$ cat config.mk
export PLATFORM = ihp-sg13g2
export DESIGN_NAME = approx_mul_rr_sched
export DESIGN_NICKNAME = d
export VERILOG_FILES = /design/src/rtl/approx_mul_rr_sched.sv
export SDC_FILE = /design/constraint.sdc
export NUM_CORES = 1
export LEC_CHECK = 0
export BUFFER_PORTS_ARGS = -buffer_cell sg13g2_buf_2
export CORE_ASPECT_RATIO = 0.9
export CORE_MARGIN = 20
export CORE_UTILIZATION = 45
export CTS_BUF_LIST = sg13g2_buf_8
export CTS_CLUSTER_DIAMETER = 40
export DETAILED_ROUTE_END_ITERATION = 16
export MAX_ROUTING_LAYER = Metal4
export PLACE_DENSITY = 0.68
export SYNTH_ARGS = -nofsm -noshare
export SYNTH_HDL_FRONTEND = slang
export SYNTH_SLANG_ARGS = --single-unit
$ cat constraint.sdc
create_clock -name clk -period 9.34 [get_ports clk]
set_clock_uncertainty 0.2 [all_clocks]
set_input_delay 0.934 -clock clk [delete_from_list [all_inputs] [get_ports clk]]
set_output_delay 0.934 -clock clk [all_outputs]
set_load 0.02 [all_outputs]
$ cat src/rtl/approx_mul_rr_sched.sv
// rtl/approx_mul_rr_sched.sv - round-robin shared 8x8 approximate/exact multiplier with 2-stage pipeline
//
// approx_mul_core: combinational truncated 8x8 unsigned multiplier.
//    x, y : operands
//    z    : x*y with every partial-product bit of weight below 2**4 dropped
//
// approx_mul_rr_sched: N_REQ requesters share one multiplier.
//    clk, rst                  : clock, asynchronous active-high reset
//    req_valid/req_ready       : per-requester handshake (req_ready one-hot or zero)
//    req_x, req_y              : packed operands, slice i = bits [8i+7:8i]
//    req_exact                 : per-requester mode, 1 = true product, 0 = approximate core
//    rsp_valid/rsp_ready       : response handshake
//    rsp_z, rsp_id, rsp_exact  : product, issuing requester, echoed mode bit
//    busy                      : either pipeline stage occupied

module approx_mul_core (
   input  logic [7:0]  x,
   input  logic [7:0]  y,
   output logic [15:0] z
);
   // Summing shifted partial products and clearing result columns 0..3 of
   // each one removes exactly the bits x[i]&y[j] with i+j < 4.
   always_comb begin
      z = '0;
      for (int j = 0; j < 8; j++) begin
         if (y[j]) begin
            z = z + (({8'b0, x} << j) & 16'hFFF0);
         end
      end
   end
endmodule

module approx_mul_rr_sched #(
   parameter int N_REQ = 4,
   parameter int ID_W  = 2
) (
   input  logic               clk,
   input  logic               rst,
   input  logic [N_REQ-1:0]   req_valid,
   output logic [N_REQ-1:0]   req_ready,
   input  logic [8*N_REQ-1:0] req_x,
   input  logic [8*N_REQ-1:0] req_y,
   input  logic [N_REQ-1:0]   req_exact,
   output logic               rsp_valid,
   input  logic               rsp_ready,
   output logic [15:0]        rsp_z,
   output logic [ID_W-1:0]    rsp_id,
   output logic               rsp_exact,
   output logic               busy
);
   localparam logic [ID_W-1:0] LAST_ID = ID_W'(N_REQ - 1);
   localparam logic [ID_W:0]   N_WIDE  = (ID_W + 1)'(N_REQ);

   logic [ID_W-1:0] rr_ptr;

   logic            s1_valid;
   logic [7:0]      s1_x;
   logic [7:0]      s1_y;
   logic [ID_W-1:0] s1_id;
   logic            s1_exact;

   logic            s2_valid;
   logic [15:0]     s2_z;
   logic [ID_W-1:0] s2_id;
   logic            s2_exact;

   logic            adv1;
   logic            adv2;
   logic            grant_any;
   logic [ID_W-1:0] grant_id;
   logic [ID_W:0]   scan;
   logic [7:0]      grant_x;
   logic [7:0]      grant_y;
   logic            grant_exact;
   logic            fire;
   logic [15:0]     approx_z;
   logic [15:0]     exact_z;

   assign adv2 = !s2_valid || rsp_ready;
   assign adv1 = !s1_valid || adv2;

   // Scan from rr_ptr upward, wrapping at N_REQ; first valid requester wins.
   always_comb begin
      grant_any = 1'b0;
      grant_id  = '0;
      scan      = '0;
      for (int k = 0; k < N_REQ; k++) begin
         scan = {1'b0, rr_ptr} + (ID_W + 1)'(k);
         if (scan >= N_WIDE) begin
            scan = scan - N_WIDE;
         end
         if (!grant_any && req_valid[scan[ID_W-1:0]]) begin
            grant_any = 1'b1;
            grant_id  = scan[ID_W-1:0];
         end
      end
   end

   // Operand mux and ready decode; ready is held low while reset is asserted.
   always_comb begin
      grant_x     = '0;
      grant_y     = '0;
      grant_exact = 1'b0;
      req_ready   = '0;
      for (int i = 0; i < N_REQ; i++) begin
         if (grant_id == ID_W'(i)) begin
            grant_x      = req_x[8*i +: 8];
            grant_y      = req_y[8*i +: 8];
            grant_exact  = req_exact[i];
            req_ready[i] = grant_any && adv1 && !rst;
         end
      end
   end

   assign fire = |req_ready;

   approx_mul_core u_core (
      .x (s1_x),
      .y (s1_y),
      .z (approx_z)
   );

   assign exact_z = {8'b0, s1_x} * {8'b0, s1_y};

   always_ff @(posedge clk or posedge rst) begin
      if (rst) begin
         rr_ptr   <= '0;
         s1_valid <= 1'b0;
         s1_x     <= '0;
         s1_y     <= '0;
         s1_id    <= '0;
         s1_exact <= 1'b0;
         s2_valid <= 1'b0;
         s2_z     <= '0;
         s2_id    <= '0;
         s2_exact <= 1'b0;
      end else begin
         if (adv2) begin
            s2_valid <= s1_valid;
            s2_z     <= s1_exact ? exact_z : approx_z;
            s2_id    <= s1_id;
            s2_exact <= s1_exact;
         end
         if (adv1) begin
            s1_valid <= grant_any;
            s1_x     <= grant_x;
            s1_y     <= grant_y;
            s1_id    <= grant_id;
            s1_exact <= grant_exact;
         end
         if (fire) begin
            rr_ptr <= (grant_id == LAST_ID) ? '0 : grant_id + 1'b1;
         end
      end
   end

   assign rsp_valid = s2_valid;
   assign rsp_z     = s2_z;
   assign rsp_id    = s2_id;
   assign rsp_exact = s2_exact;
   assign busy      = s1_valid || s2_valid;
endmodule

==> results of run 1 <==
-- state kept, by name (all words and copies together), names as in the netlist, 2 cells and up --
name	count
rsp_z	16
rsp_id	2
s1_y	8
rr_ptr	2
s1_x	8
s1_id	2
-- logic make-up after synthesis --
family                 share of synthesized area [%]
XOR/XNOR                                        11.6
AND/OR/NAND/NOR                                 34.4
flip-flops                                      13.0
buffers and inverters                           9.28
multiplexers                                    7.32
AO/OA/AOI/OAI                                   24.3
-- cell usage after synthesis (2+ instances only) --
library cell	number	area [um^2]
or4_1	5	72.6
and2_1	42	381
a21oi_2	5	72.6
nand2_2	7	76.2
buf_4	8	116
nand4_1	16	174
nor4_1	23	250
or3_2	2	29.0
buf_2	20	181
xor2_1	34	494
a221oi_1	39	566
or3_1	12	152
nand2_1	185	1340
nor3_1	29	263
nand2b_1	29	263
nand3_1	42	381
dfrbpq_1	42	2060
xnor2_1	92	1340
and3_1	14	178
and3_2	3	38.1
buf_8	7	165
a21oi_1	107	971
a21o_1	39	495
nor2_1	126	914
nor2b_1	19	172
nor3_2	2	32.7
inv_2	5	36.3
nor2_2	4	43.5
nand3b_1	10	127
buf_16	2	90.7
nor2b_2	2	25.4
o21ai_1	142	1290
a22oi_1	40	434
inv_1	46	250
mux2_1	28	508
nor4_2	4	87.1
or2_1	27	245
and4_1	13	189
mux4_1	17	648
buf_1	86	624
-- final cells by class --
type | instances | area (um^2) | area share (%)
multi-input combinational | 1160 | 12300 | 73.9
sequential | 42 | 2060 | 12.4
timing repair buffer | 216 | 1750 | 10.5
inverter | 51 | 287 | 1.73
clock buffer | 9 | 212 | 1.28
clock inverter | 6 | 32.7 | 0.197
-- routing by layer --
metal | vias to the layer above | share of wire [%] | wire (um) | global-route usage [%]
Metal4 | 0 | 4.9 | 1920 | 0.133
Metal2 | 4694 | 45 | 17800 | 21.9
Metal3 | 385 | 50 | 19400 | 17.4
Metal1 | 5064 | - | - | -
Metal5 | - | 0 | 0 | -
-- per-stage QoR --
| stage | hold WS, ns | instance area [um^2] | setup WS (ns) | util [%] |
|---|---|---|---|---|
| finish | 0.0879 | 16600 | 3.34 | 48.5 |
| global route | 0.101 | 16600 | 2.87 | 48.5 |
| CTS | 0.0885 | 16600 | 3.47 | 48.5 |
| detailed placement | 0.0759 | 16400 | 3.50 | 47.8 |
| global placement | 0.0721 | 16400 | 3.72 | 47.8 |
| floorplan | 0.0626 | 15800 | 5.12 | - |
-- worst min-delay path, stage by stage (launching register included) --
cell	delay, ns
dfrbpq_1	0.18
nand2_1	0.04
o21ai_1	0.04
-- how the worst min path moves through the flow --
stage / start / to / cells after the start
global route: s1_id[0] / s1_id[0] / 2
finish: rsp_z[5] / rsp_z[5] / 2
CTS: rsp_z[3] / rsp_z[3] / 2
global placement: rsp_z[1] / rsp_z[1] / 2
detailed placement: rsp_z[11] / rsp_z[11] / 2
floorplan: s1_id[0] / s1_id[0] / 2
==> flow_summary.json, run 1 <==
{
  "path_depth": 29,
  "tightest_slew_ns": 0.522,
  "clkTransAtPathRegs_ns": 0.03,
  "seq_area_frac_synth_pct": 13.0,
  "num_vias": 10100,
  "ios": 100,
  "clockRootBuffer": "buf_8",
  "layout-drive-gt1-share_pct": 9.64,
  "core_um2": 34200,
  "cts.htree.levels": 3,
  "gp_congestion": 0.783,
  "min_path_type": "reg2reg",
  "grt_pass1_vias": 9803,
  "cp_num_buf_inv": 4,
  "num_rows": 46,
  "tns_ns": 0,
  "syn_area_per_cell_um2": 11.5,
  "synth_ff_type": "dfrbpq_1",
  "status": "finished, final reports clean",
  "die_x_um": 237,
  "die_y_um": 218,
  "num_antenna_cells": 0,
  "cp.arrival_ns": 5.84,
  "syn_nets": 1451,
  "clkSinkCount": 42,
  "cp-endpoint": "rsp_z[14]",
  "cp-start-kind": "register",
  "clock_latency_ns": 0.17,
  "gr-total-overflow": 0,
  "min_period_ns": 6.00,
  "rsz0062_at_grt": "no",
  "taps": 0,
  "grt_max_degree": 9,
  "rrSetupSlack_ns": 3.34,
  "post-route-period-util_pct": 64.3,
  "grt_antenna_before_repair": 0,
  "drt_iter0_drc": 670,
  "cp.required_ns": 9.18,
  "fmax_ghz": 0.167,
  "syn_area_um2": 15800,
  "end_kind": "register",
  "setup_viol": 0,
  "detailed_place_hpwl_mm": 32.7,
  "fillCellCount": 2158,
  "post-place-cells": 1469,
  "ys_seq_elements": 42,
  "grt_pass1_wl_mm": 61.4,
  "layout_common_cells": "185 x nand2_1, 142 x o21ai_1, 126 x nor2_1, 117 x buf_1, 107 x a21oi_1",
  "port_buffers": 99,
  "synth_warnings": 1,
  "cts_buffers": 9,
  "ctsResizeCount": 0,
  "crit_start": "s1_x[3]",
  "maxCapViolations": 0,
  "grt_use_total_pct": 13.4,
  "ff2ff_path_depth": 29,
  "postCtsSetupBuffers": 0,
  "finalNetCount": 1555,
  "fanout_violations": 0,
  "finalNonFillerCells": 1484,
  "timing.rr.start": "s1_x[3]",
  "clockBufferDepth": 2,
  "ys_types": 41,
  "final_max_slew_viol_count": 0,
  "worstReg2RegEnd": "rsp_z[14]",
  "postRouteAntennaNets": 0,
  "cts_tree": "built",
  "critPathTopFamily": "compound AO/OA/AOI/OAI gates",
  "die-area_um2": 51700,
  "hold_viol_final": 0,
  "worst_path_max_delay_cell": "a221oi_1",
  "start_util_pct": 46.1,
  "area_growth_syn_to_layout_pct": 5.16,
  "worstSetupPathType": "reg2reg",
  "cpMostUsedCell": "a221oi_1",
  "syn_inst": 1376,
  "firstDrtPassIters": 5,
  "final_common_cell": "nand2_1",
  "drt-wirelength-per-cell_um": 26.4,
  "drc": 0,
  "max_stage_delay_ns": 0.44,
  "wl_mm": 39.2,
  "via_per_inst": 6.83,
  "slew_headroom_pct": 79.2,
  "hold_buffers": 0,
  "cp_max_fo": 8
}
Power of run 1 is left out: the tool's default activity adds up to more than one toggle a clock period on the data nets, which glitch-free logic cannot reach.
==> inputs of run 2 (changes only) <==
PLACE_DENSITY = 0.71   (was 0.68)
clock period = 5.1 ns   (was 9.34 ns; I/O delays follow)
==> run 2 against run 1 <==
Flip-flop and latch count stayed put. Setup slack worse by 3.2 ns. Routed wire length is 2.2% higher.
==> flow_summary.json, run 2 (synthesis results as in run 1) <==
{
  "drt-wirelength-per-cell_um": 26.2,
  "rrSetupSlack_ns": 0.18,
  "post-route-period-util_pct": 96.5,
  "num_rows": 46,
  "die_y_um": 218,
  "tightest_slew_ns": 0.421,
  "start_util_pct": 46.1,
  "hold_depth": 2,
  "fanout_violations": 0,
  "gp_congestion": 0.764,
  "wl_mm": 40.0,
  "postRouteAntennaNets": 0,
  "cts.htree.levels": 3,
  "num_vias": 10400,
  "min_period_ns": 4.92,
  "slew_headroom_pct": 83.2,
  "clkSinkCount": 42,
  "area_growth_syn_to_layout_pct": 8.11,
  "finish.instance_area_um2": 17100,
  "clock_latency_ns": 0.17,
  "final_max_slew_viol_count": 0,
  "largest_reg_flops": 16,
  "fillCellCount": 2089,
  "drt_iter0_drc": 804,
  "gr-total-overflow": 0,
  "final_common_cell": "nand2_1",
  "hold_buffers": 0,
  "ios": 100,
  "place_area_um2": 16500,
  "layout-drive-gt1-share_pct": 11.5,
  "status": "finished, final reports clean",
  "end_kind": "register",
  "finalNetCount": 1602,
  "clockRootBuffer": "buf_8",
  "ff2ff_path_depth": 34,
  "taps": 0,
  "cp-start-kind": "register",
  "grt_use_metal4_pct": 0.216,
  "fmax_ghz": 0.203,
  "grt_pass1_vias": 9975,
  "hold_viol_final": 0,
  "detailed_place_hpwl_mm": 32.8,
  "port_buffers": 99,
  "cts_tree": "built",
  "maxCapViolations": 0,
  "via_per_inst": 6.78,
  "grt_use_total_pct": 13.6,
  "cpMostUsedCell": "buf_1",
  "clockBufferDepth": 2,
  "min_path_type": "reg2reg",
  "setup_viol": 0,
  "cp.arrival_ns": 4.77,
  "grt_pass1_wl_mm": 62.3,
  "clkTransAtPathRegs_ns": 0.03,
  "cp-endpoint": "rsp_z[13]",
  "layout_common_cells": "183 x nand2_1, 142 x o21ai_1, 142 x buf_1, 125 x nor2_1, 119 x buf_2",
  "timing.rr.start": "s1_x[4]",
  "use_metal3_pct": 17.1,
  "grt_max_degree": 9,
  "top_usage_layer": "Metal2",
  "core_um2": 34200,
  "crit_start": "s1_x[4]",
  "cp.required_ns": 4.95,
  "die_x_um": 237,
  "max_stage_delay_ns": 0.24,
  "die-area_um2": 51700,
  "drc": 0,
  "cp_max_fo": 8,
  "fin_util_pct": 49.9,
  "worst_path_max_delay_cell": "dfrbpq_2",
  "grtUsagemetal2_pct": 22.5,
  "num_antenna_cells": 0,
  "cts_buffers": 9,
  "firstDrtPassIters": 5,
  "grt_antenna_before_repair": 0,
  "worstSetupPathType": "reg2reg",
  "worstReg2RegEnd": "rsp_z[13]"
}
==> run 2: final cells by class <==
class	instances	area (um^2)	area share (%)
flip-flops and latches	42	2060	12.1
clock inverters	6	32.7	0.191
repair buffers	263	2160	12.6
inverters	51	287	1.68
clock buffers	9	212	1.24
multi-input cells	1160	12300	72.2
==> run 2: worst min path at each step <==
stage | start | end
2_1_floorplan | s1_id[0] | s1_id[0]
3_3_place_gp | rsp_z[4] | rsp_z[4]
3_5_place_dp | rsp_z[3] | rsp_z[3]
4_1_cts | rsp_z[3] | rsp_z[3]
5_1_grt | rsp_z[4] | rsp_z[4]
6_report | rsp_z[4] | rsp_z[4]
==> run 2: repair_timing <==
action | 4_1_cts | 5_1_grt
setup buffers | 0 | 30
hold endpoints to repair | 0 | 0
setup endpoints to repair | 0 | 5
resized for setup | 0 | 19
==> run 2: metal layers <==
metal / vias up / part of all wire, % / wire (um)
Metal1: 5155 / - / -
Metal2: 4788 / 46 / 18300
Metal3: 444 / 48 / 19200
Metal4: 0 / 6.2 / 2470
Metal5: - / 0 / 0
==> run 2: per-stage QoR <==
stage                     setup WS (ns)  TNS [ns]  hold slack (ns)  std cells
after floorplan                   0.880         0           0.0626       1376
after global placement            0.274         0           0.0745       1486
after detailed placement         0.0887         0           0.0789       1486
after CTS                        0.0604         0           0.0880       1501
after global routing             -0.130    -0.369            0.101       1531
final                             0.178         0           0.0861       1531
==> run 2: worst max-delay path: cells and delay by family (launching register included) <==
kind,cells,cell delay (ns)
AO/OA/AOI/OAI,7,0.91
multiplexers,2,0.39
XOR/XNOR,2,0.32
AND/OR/NAND/NOR,14,1.73
buffers and inverters,9,1.02
flip-flops,1,0.24
Power of run 2 is left out for the same reason.
==> inputs of run 3 (changes only) <==
CTS_BUF_LIST = sg13g2_buf_4   (was sg13g2_buf_8)
==> run 3 against run 2 <==
Non-clock buffer count decreased by 2. Via count about the same. Clock-buffer cell count unchanged. Utilization decreased by 0.20 points. Register-to-register slack got worse by 0.02 ns. Setup slack got worse by 0.022 ns. Die area unchanged. Flip-flop and latch count unchanged. First-iteration DRC count increased by 0.50%. Critical path depth decreased by 2. Final cell count decreased by 0.13%.
==> flow_summary.json, run 3 (synthesis results as in run 1) <==
{
  "status": "finished, final reports clean",
  "layout_common_cells": "181 x nand2_1, 142 x o21ai_1, 139 x buf_1, 125 x nor2_1, 120 x buf_2",
  "cts_buffers": 9,
  "die_y_um": 218,
  "cts_tree": "built",
  "ff2ff_path_depth": 32,
  "rrSetupSlack_ns": 0.16,
  "cpMostUsedCell": "buf_1",
  "cp.required_ns": 5.01,
  "fanout_violations": 0,
  "fmax_ghz": 0.202,
  "final_max_slew_viol_count": 0,
  "start_util_pct": 46.1,
  "finalNetCount": 1600,
  "die_x_um": 237,
  "cts.htree.levels": 3,
  "via_per_inst": 6.79,
  "final_common_cell": "nand2_1",
  "detailed_place_hpwl_mm": 32.8,
  "cp_max_fo": 8,
  "layout-drive-gt1-share_pct": 11.9,
  "ios": 100,
  "die-area_um2": 51700,
  "largest_reg_flops": 16,
  "grt_max_degree": 9,
  "hold_viol_final": 0,
  "num_antenna_cells": 0,
  "max_stage_delay_ns": 0.29,
  "num_rows": 46,
  "area_growth_syn_to_layout_pct": 7.69,
  "setup_viol": 0,
  "timing.rr.start": "s1_y[0]",
  "grt_pass1_wl_mm": 62.3,
  "drt-wirelength-per-cell_um": 26.2,
  "firstDrtPassIters": 5,
  "wl_mm": 40.0,
  "drt_iter0_drc": 808,
  "hold_path_end": "rsp_z[4]",
  "clkTransAtPathRegs_ns": 0.05,
  "port_buffers": 99,
  "gr-total-overflow": 0,
  "drc": 0,
  "hp-start": "rsp_z[4]",
  "min_period_ns": 4.94,
  "clock_latency_ns": 0.23,
  "grt_antenna_before_repair": 0,
  "tightest_slew_ns": 0.420,
  "worst_path_max_delay_cell": "a221oi_1",
  "clockRootBuffer": "buf_4",
  "grt_use_total_pct": 13.6,
  "num_vias": 10400,
  "postRouteAntennaNets": 0,
  "hold_depth": 2,
  "end_kind": "register",
  "maxCapViolations": 0,
  "core_um2": 34200,
  "worstSetupPathType": "reg2reg",
  "cp-start-kind": "register",
  "post-route-period-util_pct": 96.9,
  "clkSinkCount": 42,
  "grt_pass1_vias": 9970,
  "taps": 0,
  "gp_congestion": 0.764,
  "worstReg2RegEnd": "rsp_z[13]",
  "clockBufferDepth": 2,
  "cp.arrival_ns": 4.86,
  "min_path_type": "reg2reg",
  "slew_headroom_pct": 83.2,
  "whs_ns": 0.0903
}
run 3: area by class of cell:
cell class                 count  area, um^2
clock buffer                   9         131
clock inverter                 6        32.7
fill                        2092       17200
inverter                      51         287
multi-input combinational   1160       12300
sequential                    42        2060
timing repair buffer         261        2140
run 3: critical path, delay by kind of cell (launching register included):
family	cells	cell delay (ns)
multiplexers	2	0.48
flip-flops	1	0.25
XOR/XNOR	2	0.29
buffers and inverters	8	1.02
AND/OR/NAND/NOR	12	1.50
AO/OA/AOI/OAI	8	1.09
run 3: worst max-delay path by stage:
stage	start	to	slack [ns]	cells past startpoint
2_1_floorplan	s1_y[0]	rsp_z[13]	0.88	30
3_3_place_gp	s1_y[1]	rsp_z[13]	0.27	26
3_5_place_dp	s1_x[3]	rsp_z[13]	0.09	27
4_1_cts	s1_x[3]	rsp_z[13]	0.05	27
5_1_grt	s1_x[3]	rsp_z[13]	-0.08	31
6_report	s1_y[0]	rsp_z[13]	0.16	32
run 3: routing by layer:
| metal | global-route usage, % | wire length (um) | up-vias |
|---|---|---|---|
| Metal4 | 0.216 | 2350 | 0 |
| Metal2 | 22.6 | 18600 | 4783 |
| Metal3 | 17.1 | 19100 | 454 |
| Metal5 | - | 0 | - |
| Metal1 | - | - | 5151 |
run 3: through the flow:
stage	instances	utilization, %	instance area (um^2)	setup slack [ns]	setup TNS [ns]
finish	1529	49.7	17000	0.156	0
global route	1529	49.7	17000	-0.0845	-0.218
CTS	1501	48.7	16700	0.0529	0
detailed placement	1486	48.3	16500	0.0887	0
global placement	1486	48.3	16500	0.274	0
floorplan	1376	-	15800	0.880	0
run 3: timing repair:
| action | CTS | global route |
|---|---|---|
| hold buffers | 0 | 0 |
| resized for setup | 0 | 26 |
| setup buffers | 0 | 28 |
| setup endpoints to repair | 0 | 5 |
Power of run 3 is left out for the same reason.
